==> src/rtl/board_pkg.sv <==
// Shared checkerboard constants: RAM geometry, cell encodings and arbiter requester indices.
package board_pkg;

    localparam int BOARD_ADDR_W = 6;
    localparam int BOARD_DATA_W = 2;

    localparam logic [1:0] CELL_EMPTY = 2'b00;
    localparam logic [1:0] CELL_BLACK = 2'b01;
    localparam logic [1:0] CELL_WHITE = 2'b10;

    localparam int REQ_CLEAR   = 0;
    localparam int REQ_PLACE   = 1;
    localparam int REQ_CAPTURE = 2;

    typedef enum logic {
        OWN_IDLE = 1'b0,
        OWN_BUSY = 1'b1
    } own_state_e;

endpackage

==> src/rtl/rr_picker.sv <==
// Combinational round-robin first-one finder: returns the first set mask bit at or after start,
// wrapping around, as an index in the mask's own numbering.
module rr_picker #(
    parameter int N     = 2,
    parameter int IDX_W = 1
) (
    input  logic [N-1:0]     mask,
    input  logic [IDX_W-1:0] start,
    output logic             vld,
    output logic [IDX_W-1:0] idx
);

    logic [N-1:0]     rot;
    logic [IDX_W-1:0] off;
    logic [IDX_W:0]   sum;

    always_comb begin
        rot = N'({mask, mask} >> start);
        vld = |mask;
        off = '0;
        // Descending scan so the lowest rotated position wins.
        for (int k = N - 1; k >= 0; k--) begin
            if (rot[k]) off = IDX_W'(k);
        end
        sum = {1'b0, start} + {1'b0, off};
        if (sum >= (IDX_W + 1)'(N)) sum = sum - (IDX_W + 1)'(N);
        idx = sum[IDX_W-1:0];
    end

endmodule

==> src/rtl/board_ram_arbiter.sv <==
// Write-port arbiter for the 64-cell board RAM: request/grant ownership with burst lock,
// clear-engine priority, round-robin among game writers with a hold timeout, registered RAM write.
module board_ram_arbiter
    import board_pkg::*;
#(
    parameter int N_REQ    = 3,
    parameter int ADDR_W   = BOARD_ADDR_W,
    parameter int DATA_W   = BOARD_DATA_W,
    parameter int MAX_HOLD = 64
) (
    input  logic                      clk,
    input  logic                      rst_n,
    input  logic [N_REQ-1:0]          req,
    input  logic [N_REQ-1:0]          we,
    input  logic [N_REQ*ADDR_W-1:0]   addr,
    input  logic [N_REQ*DATA_W-1:0]   data,
    output logic [N_REQ-1:0]          gnt,
    output logic                      ram_we,
    output logic [ADDR_W-1:0]         ram_addr,
    output logic [DATA_W-1:0]         ram_data,
    output logic                      busy,
    output logic                      drop
);

    localparam int IDX_W  = $clog2(N_REQ);
    localparam int PICK_N = N_REQ - 1;
    localparam int PICK_W = (PICK_N > 1) ? $clog2(PICK_N) : 1;
    localparam int HOLD_W = 7;
    localparam logic [HOLD_W-1:0] HOLD_MAX = HOLD_W'(MAX_HOLD);

    own_state_e          state_q, state_d;
    logic [IDX_W-1:0]    owner_q, owner_d;
    logic [IDX_W-1:0]    rr_ptr_q, rr_ptr_d;
    logic [HOLD_W-1:0]   hold_cnt_q, hold_cnt_d;
    logic                ram_we_q, ram_we_d;
    logic [ADDR_W-1:0]   ram_addr_q, ram_addr_d;
    logic [DATA_W-1:0]   ram_data_q, ram_data_d;
    logic                drop_q, drop_d;

    logic                owner_req, timeout, arbitrate, grant_change;
    logic [N_REQ-1:0]    cand;
    logic [PICK_W-1:0]   pick_start, pick_idx;
    logic                pick_vld;

    // A timed-out owner is removed from the candidate set so the port really moves on.
    assign owner_req  = |(req & gnt);
    assign timeout    = (state_q == OWN_BUSY) && (owner_q != IDX_W'(REQ_CLEAR)) &&
                        (hold_cnt_q == HOLD_MAX) && |(req & ~gnt);
    assign cand       = timeout ? (req & ~gnt) : req;
    assign pick_start = PICK_W'(rr_ptr_q - IDX_W'(1));

    rr_picker #(
        .N     (PICK_N),
        .IDX_W (PICK_W)
    ) u_rr_picker (
        .mask  (cand[N_REQ-1:1]),
        .start (pick_start),
        .vld   (pick_vld),
        .idx   (pick_idx)
    );

    always_ff @(posedge clk or negedge rst_n) begin
        if (!rst_n) begin
            state_q    <= OWN_IDLE;
            owner_q    <= '0;
            rr_ptr_q   <= IDX_W'(1);
            hold_cnt_q <= '0;
            ram_we_q   <= 1'b0;
            ram_addr_q <= '0;
            ram_data_q <= '0;
            drop_q     <= 1'b0;
        end else begin
            state_q    <= state_d;
            owner_q    <= owner_d;
            rr_ptr_q   <= rr_ptr_d;
            hold_cnt_q <= hold_cnt_d;
            ram_we_q   <= ram_we_d;
            ram_addr_q <= ram_addr_d;
            ram_data_q <= ram_data_d;
            drop_q     <= drop_d;
        end
    end

    always_comb begin
        state_d   = state_q;
        owner_d   = owner_q;
        rr_ptr_d  = rr_ptr_q;
        arbitrate = (state_q == OWN_IDLE) || !owner_req || timeout;
        if (arbitrate) begin
            if (cand[REQ_CLEAR]) begin
                state_d = OWN_BUSY;
                owner_d = IDX_W'(REQ_CLEAR);
            end else if (pick_vld) begin
                state_d  = OWN_BUSY;
                owner_d  = IDX_W'(pick_idx) + IDX_W'(1);
                rr_ptr_d = (owner_d == IDX_W'(N_REQ - 1)) ? IDX_W'(1) : owner_d + IDX_W'(1);
            end else begin
                state_d = OWN_IDLE;
            end
        end
        grant_change = (state_d != state_q) || (owner_d != owner_q);
        if (grant_change) begin
            hold_cnt_d = '0;
        end else if (state_q == OWN_BUSY && owner_q != IDX_W'(REQ_CLEAR) && hold_cnt_q != HOLD_MAX) begin
            hold_cnt_d = hold_cnt_q + 1'b1;
        end else begin
            hold_cnt_d = hold_cnt_q;
        end
    end

    always_comb begin
        gnt = '0;
        if (state_q == OWN_BUSY) gnt[owner_q] = 1'b1;
        busy = |gnt;
    end

    // Address/data hold their last value between writes; only ram_we qualifies them.
    always_comb begin
        ram_we_d   = |(we & gnt & req);
        ram_addr_d = ram_addr_q;
        ram_data_d = ram_data_q;
        for (int i = 0; i < N_REQ; i++) begin
            if (we[i] && gnt[i] && req[i]) begin
                ram_addr_d = addr[i*ADDR_W +: ADDR_W];
                ram_data_d = data[i*DATA_W +: DATA_W];
            end
        end
        drop_d = |(we & ~gnt);
    end

    assign ram_we   = ram_we_q;
    assign ram_addr = ram_addr_q;
    assign ram_data = ram_data_q;
    assign drop     = drop_q;

endmodule
==> config.mk <==
export PLATFORM = ihp-sg13g2
export DESIGN_NAME = board_ram_arbiter
export DESIGN_NICKNAME = d
export VERILOG_FILES = /design/src/rtl/board_pkg.sv /design/src/rtl/rr_picker.sv /design/src/rtl/board_ram_arbiter.sv
export SDC_FILE = /design/constraint.sdc
export NUM_CORES = 1
export LEC_CHECK = 0
export ABC_CLOCK_PERIOD_IN_PS = 2550
export BUFFER_PORTS_ARGS = -buffer_cell sg13g2_buf_4
export CAP_MARGIN = 15
export CORE_MARGIN = 20
export CORE_UTILIZATION = 58
export CTS_BUF_LIST = sg13g2_buf_8
export CTS_CLUSTER_DIAMETER = 200
export DETAILED_ROUTE_END_ITERATION = 8
export PLACE_DENSITY = 0.89
export REMOVE_ABC_BUFFERS = 1
export SYNTH_ARGS = -nofsm -noshare
export SYNTH_HDL_FRONTEND = slang
export SYNTH_SLANG_ARGS = --single-unit
==> constraint.sdc <==
create_clock -name clk -period 2.55 [get_ports clk]
set_input_delay 0.255 -clock clk [delete_from_list [all_inputs] [get_ports clk]]
set_output_delay 0.255 -clock clk [all_outputs]
set_load 0.05 [all_outputs]
## After elaboration in Yosys (flattened, before gate mapping)

Cells that the tools add are included.

| storage, ports and cells | value |
|---|---|
| register bits after elaboration | 21 |
| output and inout port bits | 14 |
| word-level logic and storage cells | 78 |
| input bits | 32 |

| operators by class | value |
|---|---|
| eq/ne operators | 5 |
| bitwise gates (word level) | 8 |
| mux-type cells | 22 |
| $lt $le $gt $ge | 3 |
| shift-type cells | 1 |
| add/sub/neg operators | 6 |
| reduce and logical (&&, ||, !) cells | 25 |

Operator list:

| cell | number |
|---|---|
| two-way mux 6 bit | 3 |
| bitwise AND 3 bit | 5 |
| OR reduction 3 bit | 5 |
| two-way mux 7 bit | 2 |
| two-way mux 2 bit | 6 |
| logical AND 1 bit | 11 |
| two-way mux 1 bit | 8 |
| adder 7 x 1 -> 7 bit (second input constant) | 1 |
| == test 7 bit (second input constant) | 1 |
| != test 7 bit (second input constant) | 1 |
| two-way mux 3 bit | 2 |
| nonzero test 2 bit | 2 |
| >> shifter 4 x 1 -> 2 bit | 1 |
| logical OR 1 bit | 3 |
| < comparator 2 x 3 -> 1 bit (second input constant) | 1 |
| inverter 3 bit | 1 |
| AND reduction 3 bit | 1 |
| nonzero test 3 bit | 1 |
| adder 1 x 1 -> 2 bit | 1 |
| adder 1 x 1 -> 2 bit (second input constant) | 1 |
| demux 1 bit (select 2 bit) | 1 |
| == test 2 bit (second input constant) | 1 |
| >= comparator 2 x 1 -> 1 bit (second input constant) | 1 |
| >= comparator 2 bit (second input constant) | 1 |
| other kinds (7) | 9 |

## Logic depth before layout (Yosys ltp)

Gate-level depths: netlist of run 1.

| depth | value |
|---|---|
| word-level depth | 23 |
| mapped depth | 8 |
| gate-level depth less buffers | 6 |

## By module

From an unflattened synthesis of run 1, not the netlist that was laid out.

| second synthesis, totals | value |
|---|---|
| cells, all modules | 142 |
| area total of the unflattened synthesis | 2387.6 µm² |

Modules (own cells, without submodules):

| module | instances | area each (µm²) | seq. area each (µm²) | cells an instance |
|---|---|---|---|---|
| board_ram_arbiter | 1 | 2347.7 | 1028.8 | 138 |
| rr_picker | 1 | 39.9 | 0.0 | 4 |

## Least setup slack after synthesis of run 1

OpenSTA, ideal clock, no wires.

| timing | value |
|---|---|
| path kind | register -> register |
| start | register owner_q[1] |
| end | register ram_addr_q[0], in the netlist ram_addr[0] |
| library setup time | 127 ps |
| stages on the path, launching flop included | 7 |
| path slack | 1226 ps |
| path buffers | 1 |
| data arrival time | 1196 ps |
| clock period less this slack | 1324 ps |
| data required time | 2423 ps |
| path through | dfrbpq_1 > nand2b_2 > nor2_1 > and3_1 > nor3_2 > buf_2 > o21ai_1 |

| on the way | value |
|---|---|
| elaborated cells on any way between the ends | 15 |
| those cells by class | order compare: 2; mux: 5; reduce/logical: 8 |

RTL lines:

| what | line | RTL |
|---|---|---|
| start: declaration | board_ram_arbiter.sv:32 | `logic [IDX_W-1:0] owner_q, owner_d;` |
| start signal: assignment | board_ram_arbiter.sv:74 | `owner_q <= owner_d;` |
| < comparator 2 x 3 -> 1 bit (not written as such) / >= comparator 2 x 1 -> 1 bit (equally long branches) | board_ram_arbiter.sv:113 | `if (state_q == OWN_BUSY) gnt[owner_q] = 1'b1;` |
| logical AND 1 bit (not written as such) | board_ram_arbiter.sv:113 |  |
| two-way mux 1 bit (not written as such) | board_ram_arbiter.sv:113 |  |
| demux 1 bit (select 2 bit) * | board_ram_arbiter.sv:113 |  |
| two-way mux 3 bit * | board_ram_arbiter.sv:113 |  |
| net gnt[0] | board_ram_arbiter.sv:17 | `output logic [N_REQ-1:0] gnt,` |
| logical AND 1 bit * (2 in a row) | board_ram_arbiter.sv:123 | `if (we[i] && gnt[i] && req[i]) begin` |
| nonzero test 3 bit (no line) * | n/a |  |
| end signal: assignment | board_ram_arbiter.sv:78 | `ram_addr_q <= ram_addr_d;` |
| end: declaration | board_ram_arbiter.sv:36 | `logic [ADDR_W-1:0] ram_addr_q, ram_addr_d;` |

The timed path passes the listed nets; every way through them passes the cells marked *.
A chain may end at the register's enable or synchronous reset.

## Worst setup path in the final report of run 1

| timing | value |
|---|---|
| start | register owner_q[1] |
| end | register ram_addr_q[2], in the netlist ram_addr[2] |

| on the way | value |
|---|---|
| cells in the longest elaborated chain, start to end | 9 |
| elaborated cells on any way between the ends | 15 |
| those cells by class | order compare: 2; mux: 5; reduce/logical: 8 |

RTL lines:

| what | line |
|---|---|
| < comparator 2 x 3 -> 1 bit (not written as such) / >= comparator 2 x 1 -> 1 bit (equally long branches) | board_ram_arbiter.sv:113 |
| logical AND 1 bit (not written as such) | board_ram_arbiter.sv:113 |
| two-way mux 1 bit (not written as such) | board_ram_arbiter.sv:113 |
| demux 1 bit (select 2 bit) * | board_ram_arbiter.sv:113 |
| two-way mux 3 bit * | board_ram_arbiter.sv:113 |
| logical AND 1 bit (2 in a row) | board_ram_arbiter.sv:123 |
| two-way mux 6 bit (2 in a row) | board_ram_arbiter.sv:123 |

Every way passes the cells marked *; elsewhere a longest branch is shown, timed or not.

==> metrics.cfg, run 1 <==
[logic_synthesis]
yosysSeqAreaShare_pct=42.2
synth_most_common_cell=nand2_1
yosys.area.top_type=dfrbpq_1
synth_area_leaders=dfrbpq_1 (42%), a21oi_1 (7.1%), nand2_1 (6.8%), o21ai_1 (6.3%), nor2_1 (6.0%)
synth.cell_area_mm2=0.00244
ys_top_cells_by_count=nand2_1 (23), dfrbpq_1 (21), nor2_1 (20)
avgSynthCellArea_um2=14.3
yosysWarnings=1
synth_cell_type_count=31
synth_top_area_share_pct=42.2
synth_top_flop_cell=dfrbpq_1
synthCells=171
synth-seq-cells=21

[timing]
hold_viol=0
tightest_slew_ns=0.385
setup-tns-final_ns=0
finalMaxSlewViolations=0
setup-violations-final=0
drv_fanout=0
timing.final.ws_setup_ns=1.09
fin_crit_ns=1.46
skew_ns=0.00322
fin_crit_sh_pct=57.3
max_freq_ghz=0.684
relSlewSlack_pct=84.7
rsz0062_at_grt=no

[clock_tree]
post_cts_resized=0
clk_path_buf_depth=2
hold_buffers=0
cts_setup_buffers=0
cts_tree=built
clk_pin_slew_ns=0.03
cts_root_buf=buf_8
cts_htree_levels=2
cts_made_buffers=5
clkLatencyLatePin_ns=0.14
cts_sinks=21

[power]
swShare_pct=33.5
p_int_uw=952
p_comb_share_pct=39.0
power.switching_uw=480
p_clk_share_pct=16.4
irDropWorstVdd_mv=9.91
power-per-cell-area_mw_per_mm2=442
p_leak_uw=0.0709
power_frac_seq_pct=44.5

[die]
rows=16
ios=46
die_h_um=105
nWellTaps=0
dieWidth_um=105
core_mm2=0.00389
floorplan.initialDensity_pct=62.7
fp.dieArea_mm2=0.0110

[place]
portBuffers=45
hpwl_um=4650
dpl_worst_slack_ns=1.08
gp_congestion=0.546

[cells_and_area]
diodes=0
layout-drive-gt1-share_pct=24.9
utilization_pct=83.4
area_growth_pct=33.0
fillers=135
nNetsFinal=260

[worst_setup_path]
crit_family=buffers and inverters
critPathBufInv=3
worstPathMaxFanout=8
crit_slowest_cell=dfrbpq_1
crit_top_cell=buf_1
required_ns=2.57
critPathLaunchType=register
worst_ep_arrival_time_ns=1.48
max_stage_delay_ns=0.18
path_cells=buf_1 > nand2b_2 > nor3_2 > buf_1 > buf_1 > nand2b_1 > a21oi_1 > a21oi_1 > o21ai_1
worstSetupEndpointType=register
critPathKind=reg2reg

[grt]
grt_pass1_vias=1395
grt_util_all_layers_pct=7.53
grt_pass1_wl_um=9130
grt_max_degree=9
grt_overflow=0
antenna_found_initial=0

[flow_run]
drv_cap=0

[drt]
drc=0
postRouteAntennaNets=0
wl_per_cell_um=24.5
drtIter0Drc=121
wl_metal4_um=249
routed_wl_um=5610
metal2_length_um=3130
dr_total_vias=1422
avgViaCountPerCell=6.21
dr.pass1.iters=4
routed-wl-metal3_um=2230

[status]
status=finished clean

[min_path]
hold_class=reg2reg

-- area by class of cell --
cell class	count	area [um2]	area share, %
clock inverter	3	16.3	0.503
sequential	21	1030	31.7
clock buffer	5	118	3.64
timing repair buffer	57	740	22.8
multi-input combinational	137	1310	40.3
inverter	6	32.7	1.01
-- routing by layer --
layer	share of wire, %	vias to the layer above	track usage, %
Metal2	56	640	21.3
Metal1	-	717	-
Metal5	0	-	0
Metal3	40	65	10.2
Metal4	4.4	0	0.181
-- kinds of logic (layout without fill, tap and decap cells) --
group / after synthesis / in the layout / synth area share [%]
AO/OA/AOI/OAI: 45 / 45 / 18.2
XOR/XNOR: 6 / 6 / 3.57
buffers and inverters: 13 / 71 / 4.17
flip-flops: 21 / 21 / 42.2
multiplexers: 1 / 1 / 0.744
AND/OR/NAND/NOR: 85 / 85 / 31.1
-- sequential cells by signal (all words and copies together), names as in the netlist --
name,count
ram_addr,6
ram_data,2
hold_cnt_q,7
ram_we,1
rr_ptr_q,1
drop,1
owner_q,2
state_q,1
-- power by group through the flow --
| stage | Combinational, uW | Sequential (uW) | Clock, uW |
|---|---|---|---|
| after floorplan | 238 | 743 | 0 |
| after global placement | 545 | 637 | 0 |
| after detailed placement | 558 | 641 | 0 |
| after CTS | 560 | 638 | 238 |
| after global routing | 604 | 646 | 250 |
| final | 560 | 638 | 235 |
-- cells in the final DEF (no fill, tap or decap) --
cell type	Yosys	final
buf_1	3	12
nor4_2	1	1
nor2_1	20	20
nand3b_1	2	2
nand2_1	23	23
xor2_1	5	5
nand4_1	1	1
a21oi_1	19	19
nor4_1	2	2
buf_8	0	5
nor2b_1	4	4
and2_1	4	4
a22oi_1	2	2
and3_1	3	3
inv_1	6	9
a221oi_1	3	3
nor3_2	2	2
xnor2_1	1	1
dfrbpq_1	21	21
or2_1	3	3
o21ai_1	17	17
a21oi_2	1	1
nor3_1	2	2
nand3_1	4	4
nand2b_1	11	11
and4_2	1	1
mux2_1	1	1
buf_4	2	45
or2_2	1	1
a21o_1	3	3
nand2b_2	1	1
-- final timing paths --
kind	start	endpoint	slack (ns)	cells past startpoint
worst max-delay path	owner_q[1]	ram_addr[2]	1.09	9
worst min-delay path	ram_addr[3]	ram_addr[3]	0.29	2
worst max register to register	owner_q[1]	ram_addr[2]	1.09	9
worst min register to register	ram_addr[3]	ram_addr[3]	0.29	2
max in group asynchronous	rst_n	hold_cnt_q[1]	1.92	2
min in group asynchronous	rst_n	hold_cnt_q[5]	0.33	1
-- metrics by stage --
stage / area, um2 / instances / power, uW / hold WS (ns)
floorplan: 2370 / 164 / 981 / 0.318
global placement: 3110 / 221 / 1180 / 0.278
detailed placement: 3110 / 221 / 1200 / 0.281
CTS: 3240 / 229 / 1440 / 0.288
global route: 3240 / 229 / 1500 / 0.302
finish: 3240 / 229 / 1430 / 0.288
-- tightest hold or removal path, delay by kind of cell (launching register included) --
| kind | cells | cell delay [ns] |
|---|---|---|
| and+or+nand+nor | 1 | 0.04 |
| DFF | 1 | 0.18 |
| AOI/OAI and AO/OA | 1 | 0.04 |
Power figures use the tool's default switching activity.
==> run 2, diff against run 1 <==
Settings changed: ABC_CLOCK_PERIOD_IN_PS 2550 to 1300, CORE_UTILIZATION 58 to 48, PLACE_DENSITY 0.89 to 0.78.
Clock period 2.55 ns to 1.3 ns, I/O delays scaled along.
==> run 2 against run 1 <==
Compared with the run above:
- total power up 100%
- combinational power increased by 120%
- final cell count rose by 8.3%
- critical endpoint is now hold_cnt_q[6]
- highest routed layer unchanged
==> metrics.cfg, run 2 (same netlist as run 1, synthesis figures left out) <==
[die]
die_h_um=111
floorplan.initialDensity_pct=50.5
dieWidth_um=111
fp.dieArea_mm2=0.0124
core_mm2=0.00483
rows=18
nWellTaps=0
ios=46

[cells_and_area]
fin_cells=248
layout-drive-gt1-share_pct=28.6
diodes=0
area_growth_pct=40.4
fin_area_mm2=0.00342
fillers=242
nNetsFinal=279
regMostFlops=hold_cnt_q
final_common_cell=buf_4
final_cell_mix=buf_4 (45), nand2_1 (23), buf_1 (23)
largest_register_ffs=7

[place]
gp_congestion=0.556
dpl_worst_slack_ns=-0.0189
hpwl_um=4720
dp_cells=227
portBuffers=45
post_dp_cell_area_mm2=0.00318

[grt]
grt_max_degree=9
antenna_found_initial=0
grt_util_all_layers_pct=6.74
grt_pass1_vias=1401
grt_pass1_wl_um=9110
grt_overflow=0

[timing]
fin_crit_sh_pct=98.7
hold_slack_ns=0.181
skew_ns=0.00251
drv_fanout=0
max_freq_ghz=0.779
rsz0062_at_grt=yes
hold_viol=0
setup-violations-final=0
timing.final.ws_setup_ns=0.0171
finalMaxSlewViolations=0
fin_crit_ns=1.28
relSlewSlack_pct=89.6
tightest_slew_ns=0.261
setup-tns-final_ns=0

[power]
irDropWorstVdd_mv=7.71
power-per-cell-area_mw_per_mm2=853
p_leak_uw=0.112

[drt]
wl_per_cell_um=23.3
drtIter0Drc=80
dr.pass1.iters=4
avgViaCountPerCell=5.90
drc=0
routed_wl_um=5780
postRouteAntennaNets=0
dr_total_vias=1464

[worst_setup_path]
critPathLaunchType=register
worstPathMaxFanout=7
required_ns=1.32
worst_ep_arrival_time_ns=1.30
worstSetupEndpointType=register
critPathKind=reg2reg

[clock_tree]
cts_root_buf=buf_8
cts_made_buffers=5
cts_tree=built
clk_pin_slew_ns=0.03
hold_buffers=0
clkLatencyLatePin_ns=0.14
cts_sinks=21
clk_path_buf_depth=2
cts_htree_levels=2

[min_path]
hold_class=in2reg

[flow_run]
drv_cap=0

[status]
status=finished clean

-- run 2: repair_timing --
action                                  in CTS  in global routing
resized for setup                            0                  8
endpoints found under the setup margin       1                 15
pin swaps                                    1                 14
setup buffers                                2                 12
-- run 2: where the power goes --
group / switching [uW] / internal [uW]
sequential: 89.6 / 1150
combinational: 709 / 500
clock: 177 / 290
total: 976 / 1940
-- run 2: stage by stage --
stage | util [%] | total power (uW)
after floorplan | - | 1930
final | 70.8 | 2920
after global placement | 65.8 | 2360
after detailed placement | 65.8 | 2400
after CTS | 68.8 | 2870
after global routing | 70.8 | 3060
-- run 2: path summary, 6_finish.rpt --
| check | startpoint | to | slack, ns | depth (start not counted) |
|---|---|---|---|---|
| max in group asynchronous | rst_n | hold_cnt_q[3] | 0.80 | 2 |
| min reg2reg | ram_data[0] | ram_data[0] | 0.28 | 2 |
| min | req[2] | state_q | 0.18 | 2 |
| min in group asynchronous | rst_n | hold_cnt_q[1] | 0.21 | 1 |
| max | hold_cnt_q[1] | hold_cnt_q[6] | 0.02 | 7 |
| max reg2reg | hold_cnt_q[1] | hold_cnt_q[6] | 0.02 | 7 |
-- run 2: metal layers --
layer   global-route usage, %  vias to the layer above  wire [um]
Metal5                      0                        -          0
Metal4                      0                        0        196
Metal3                   9.38                       47       2300
Metal2                   18.9                      660       3290
Metal1                      -                      757          -
-- run 2: layout make-up --
| cell class | count | area (um2) | area share (%) |
|---|---|---|---|
| clock buffers | 5 | 118 | 3.44 |
| clock inverters | 3 | 16.3 | 0.477 |
| inverters | 6 | 32.7 | 0.954 |
| multi-input cells | 137 | 1320 | 38.4 |
| flip-flops and latches | 21 | 1030 | 30.2 |
| repair buffers | 76 | 907 | 26.5 |
-- run 2: worst max-delay path, cell delays in order, from the launching register on --
cell,delay [ns]
dfrbpq_2,0.19
nor4_2,0.17
nand3_1,0.20
buf_1,0.12
o21ai_1,0.13
a22oi_1,0.12
a21oi_2,0.18
nor2_1,0.06
==> run 3, diff against run 2 <==
Settings changed: CELL_PAD_IN_SITES_DETAIL_PLACEMENT set to 1, CELL_PAD_IN_SITES_GLOBAL_PLACEMENT set to 1, CORE_ASPECT_RATIO set to 0.8, CORE_UTILIZATION 48 to 35, PLACE_DENSITY 0.78 to not set, PLACE_DENSITY_LB_ADDON set to 0.1.
==> run 3 against run 2 <==
Compared with the run above:
- sequential power hardly changed
- clock power up 2%
- highest routed layer unchanged
- die area is 23% higher
- critical path depth increased by 2
- hold slack about the same
- the flow now finishes with violations (setup timing)
==> metrics.cfg, run 3 (same netlist as run 1, synthesis figures left out) <==
[timing]
relSlewSlack_pct=90.5
tightest_slew_ns=0.237
max_freq_ghz=0.744
hold_viol=0
rsz0062_at_grt=yes
hold_slack_ns=0.181
drv_fanout=0
timing.final.ws_setup_ns=-0.0441
fin_crit_ns=1.34
finalMaxSlewViolations=0
fin_crit_sh_pct=103
setup-tns-final_ns=-0.270
skew_ns=0.00316
setup-violations-final=8

[worst_setup_path]
max_stage_delay_ns=0.19
worst_ep_arrival_time_ns=1.37
reg2reg_slack_ns=-0.04
critPathLaunchType=register
crit_family=simple AND/OR/NAND/NOR gates
worstPathMaxFanout=7
worstSetupEndpointType=register
r2r-start=hold_cnt_q[0]
crit_cells=9
critPathBufInv=3
timing.rr.end=hold_cnt_q[3]
critPathKind=reg2reg
required_ns=1.33
path_cells=nor4_2 > nand3_1 > buf_2 > buf_1 > o21ai_1 > a22oi_1 > a21oi_2 > buf_8 > nor2_1
crit_slowest_cell=dfrbpq_2
rr_worst_depth=9

[cells_and_area]
layout-drive-gt1-share_pct=28.2
diodes=0
nNetsFinal=290
final_cell_mix=buf_4 (46), buf_1 (33), nand2_1 (23)
final_common_cell=buf_4
regMostFlops=hold_cnt_q
fin_cells=259
area_growth_pct=44.7
largest_register_ffs=7
fin_area_mm2=0.00353

[power]
p_leak_uw=0.191
irDropWorstVdd_mv=10.4
total_power_uw=2970
power-per-cell-area_mw_per_mm2=842

[die]
die_h_um=115
nWellTaps=0
ios=46
rows=19
core_mm2=0.00669
dieWidth_um=133
floorplan.initialDensity_pct=36.5
fp.dieArea_mm2=0.0153

[status]
status=finished with violations
violations=setup timing

[place]
portBuffers=45
dp_cells=229
hpwl_um=5060
gp_congestion=0.514
post_dp_cell_area_mm2=0.00317

[flow_run]
drv_cap=0

[drt]
drc=0
wl_metal4_um=170
dr_total_vias=1520
routed-wl-metal3_um=2910
drtIter0Drc=118
postRouteAntennaNets=0
routed_wl_um=6860
dr.pass1.iters=4
avgViaCountPerCell=5.87
wl_per_cell_um=26.5
top_layer=Metal4
metal2_length_um=3780

[grt]
grt_max_degree=9
grt_pass1_wl_um=10100
grt_util_all_layers_pct=6.13
antenna_found_initial=0
grt_pass1_vias=1551
grt_overflow=0

[clock_tree]
clkLatencyLatePin_ns=0.15
clk_pin_slew_ns=0.03
cts_tree=built
cts_sinks=21
cts_htree_levels=2
cts_made_buffers=5
clk_path_buf_depth=2
cts_root_buf=buf_8

[min_path]
hold_class=in2reg
hold_start=we[2]
worstHoldEndpoint=drop
hold_depth=3

-- run 3: cell count changes in the layout (fill, tap and decap cells not counted) --
cell and delta:
buf_4 +1, nor2b_2 +1, buf_2 -1, nor2b_1 -1, buf_8 +1, buf_1 +10
-- run 3: worst min-delay path: cells and delay by family --
family	cells	cell delay [ns]
AND/OR/NAND/NOR	1	0.07
buffers and inverters	1	0.06
AO/OA/AOI/OAI	1	0.04
-- run 3: what timing repair did --
item / CTS / global route
pin swaps: 6 / 13
hold buffers: 0 / 0
setup buffers: 10 / 15
gates cloned: 0 / 0
endpoints found under the setup margin: 7 / 18
gates resized for setup: 1 / 12
-- run 3: power by group --
group | internal, uW | switching (uW)
Sequential | 1150 | 100
Combinational | 512 | 727
Clock | 291 | 189
Total | 1950 | 1020
-- run 3: how the worst max path moves through the flow --
stage,slack [ns],to,startpoint
after floorplan,-0.17,ram_addr[0],owner_q[0]
after global placement,0.09,hold_cnt_q[6],owner_q[1]
after detailed placement,-0.05,hold_cnt_q[6],hold_cnt_q[0]
after CTS,0.0002,hold_cnt_q[2],hold_cnt_q[1]
after global routing,-0.1,owner_q[1],hold_cnt_q[0]
final,-0.04,hold_cnt_q[3],hold_cnt_q[0]
-- run 3: per-stage QoR --
stage | setup slack, ns | utilization (%)
finish | -0.0441 | 52.8
global route | -0.0996 | 52.8
CTS | 0.000225 | 50.6
detailed placement | -0.0550 | 47.4
global placement | 0.0938 | 47.4
floorplan | -0.168 | -
-- run 3: area by class of cell --
type | instances | area, um2
clock buffer | 5 | 118
clock inverter | 3 | 16.3
fill | 487 | 3160
inverter | 6 | 32.7
multi-input combinational | 137 | 1320
sequential | 21 | 1030
timing repair buffer | 87 | 1010
-- run 3: per-layer routing --
layer,GRT usage [%],vias up
Metal5,0,-
Metal4,0,0
Metal3,8.78,28
Metal2,17.0,715
Metal1,-,777
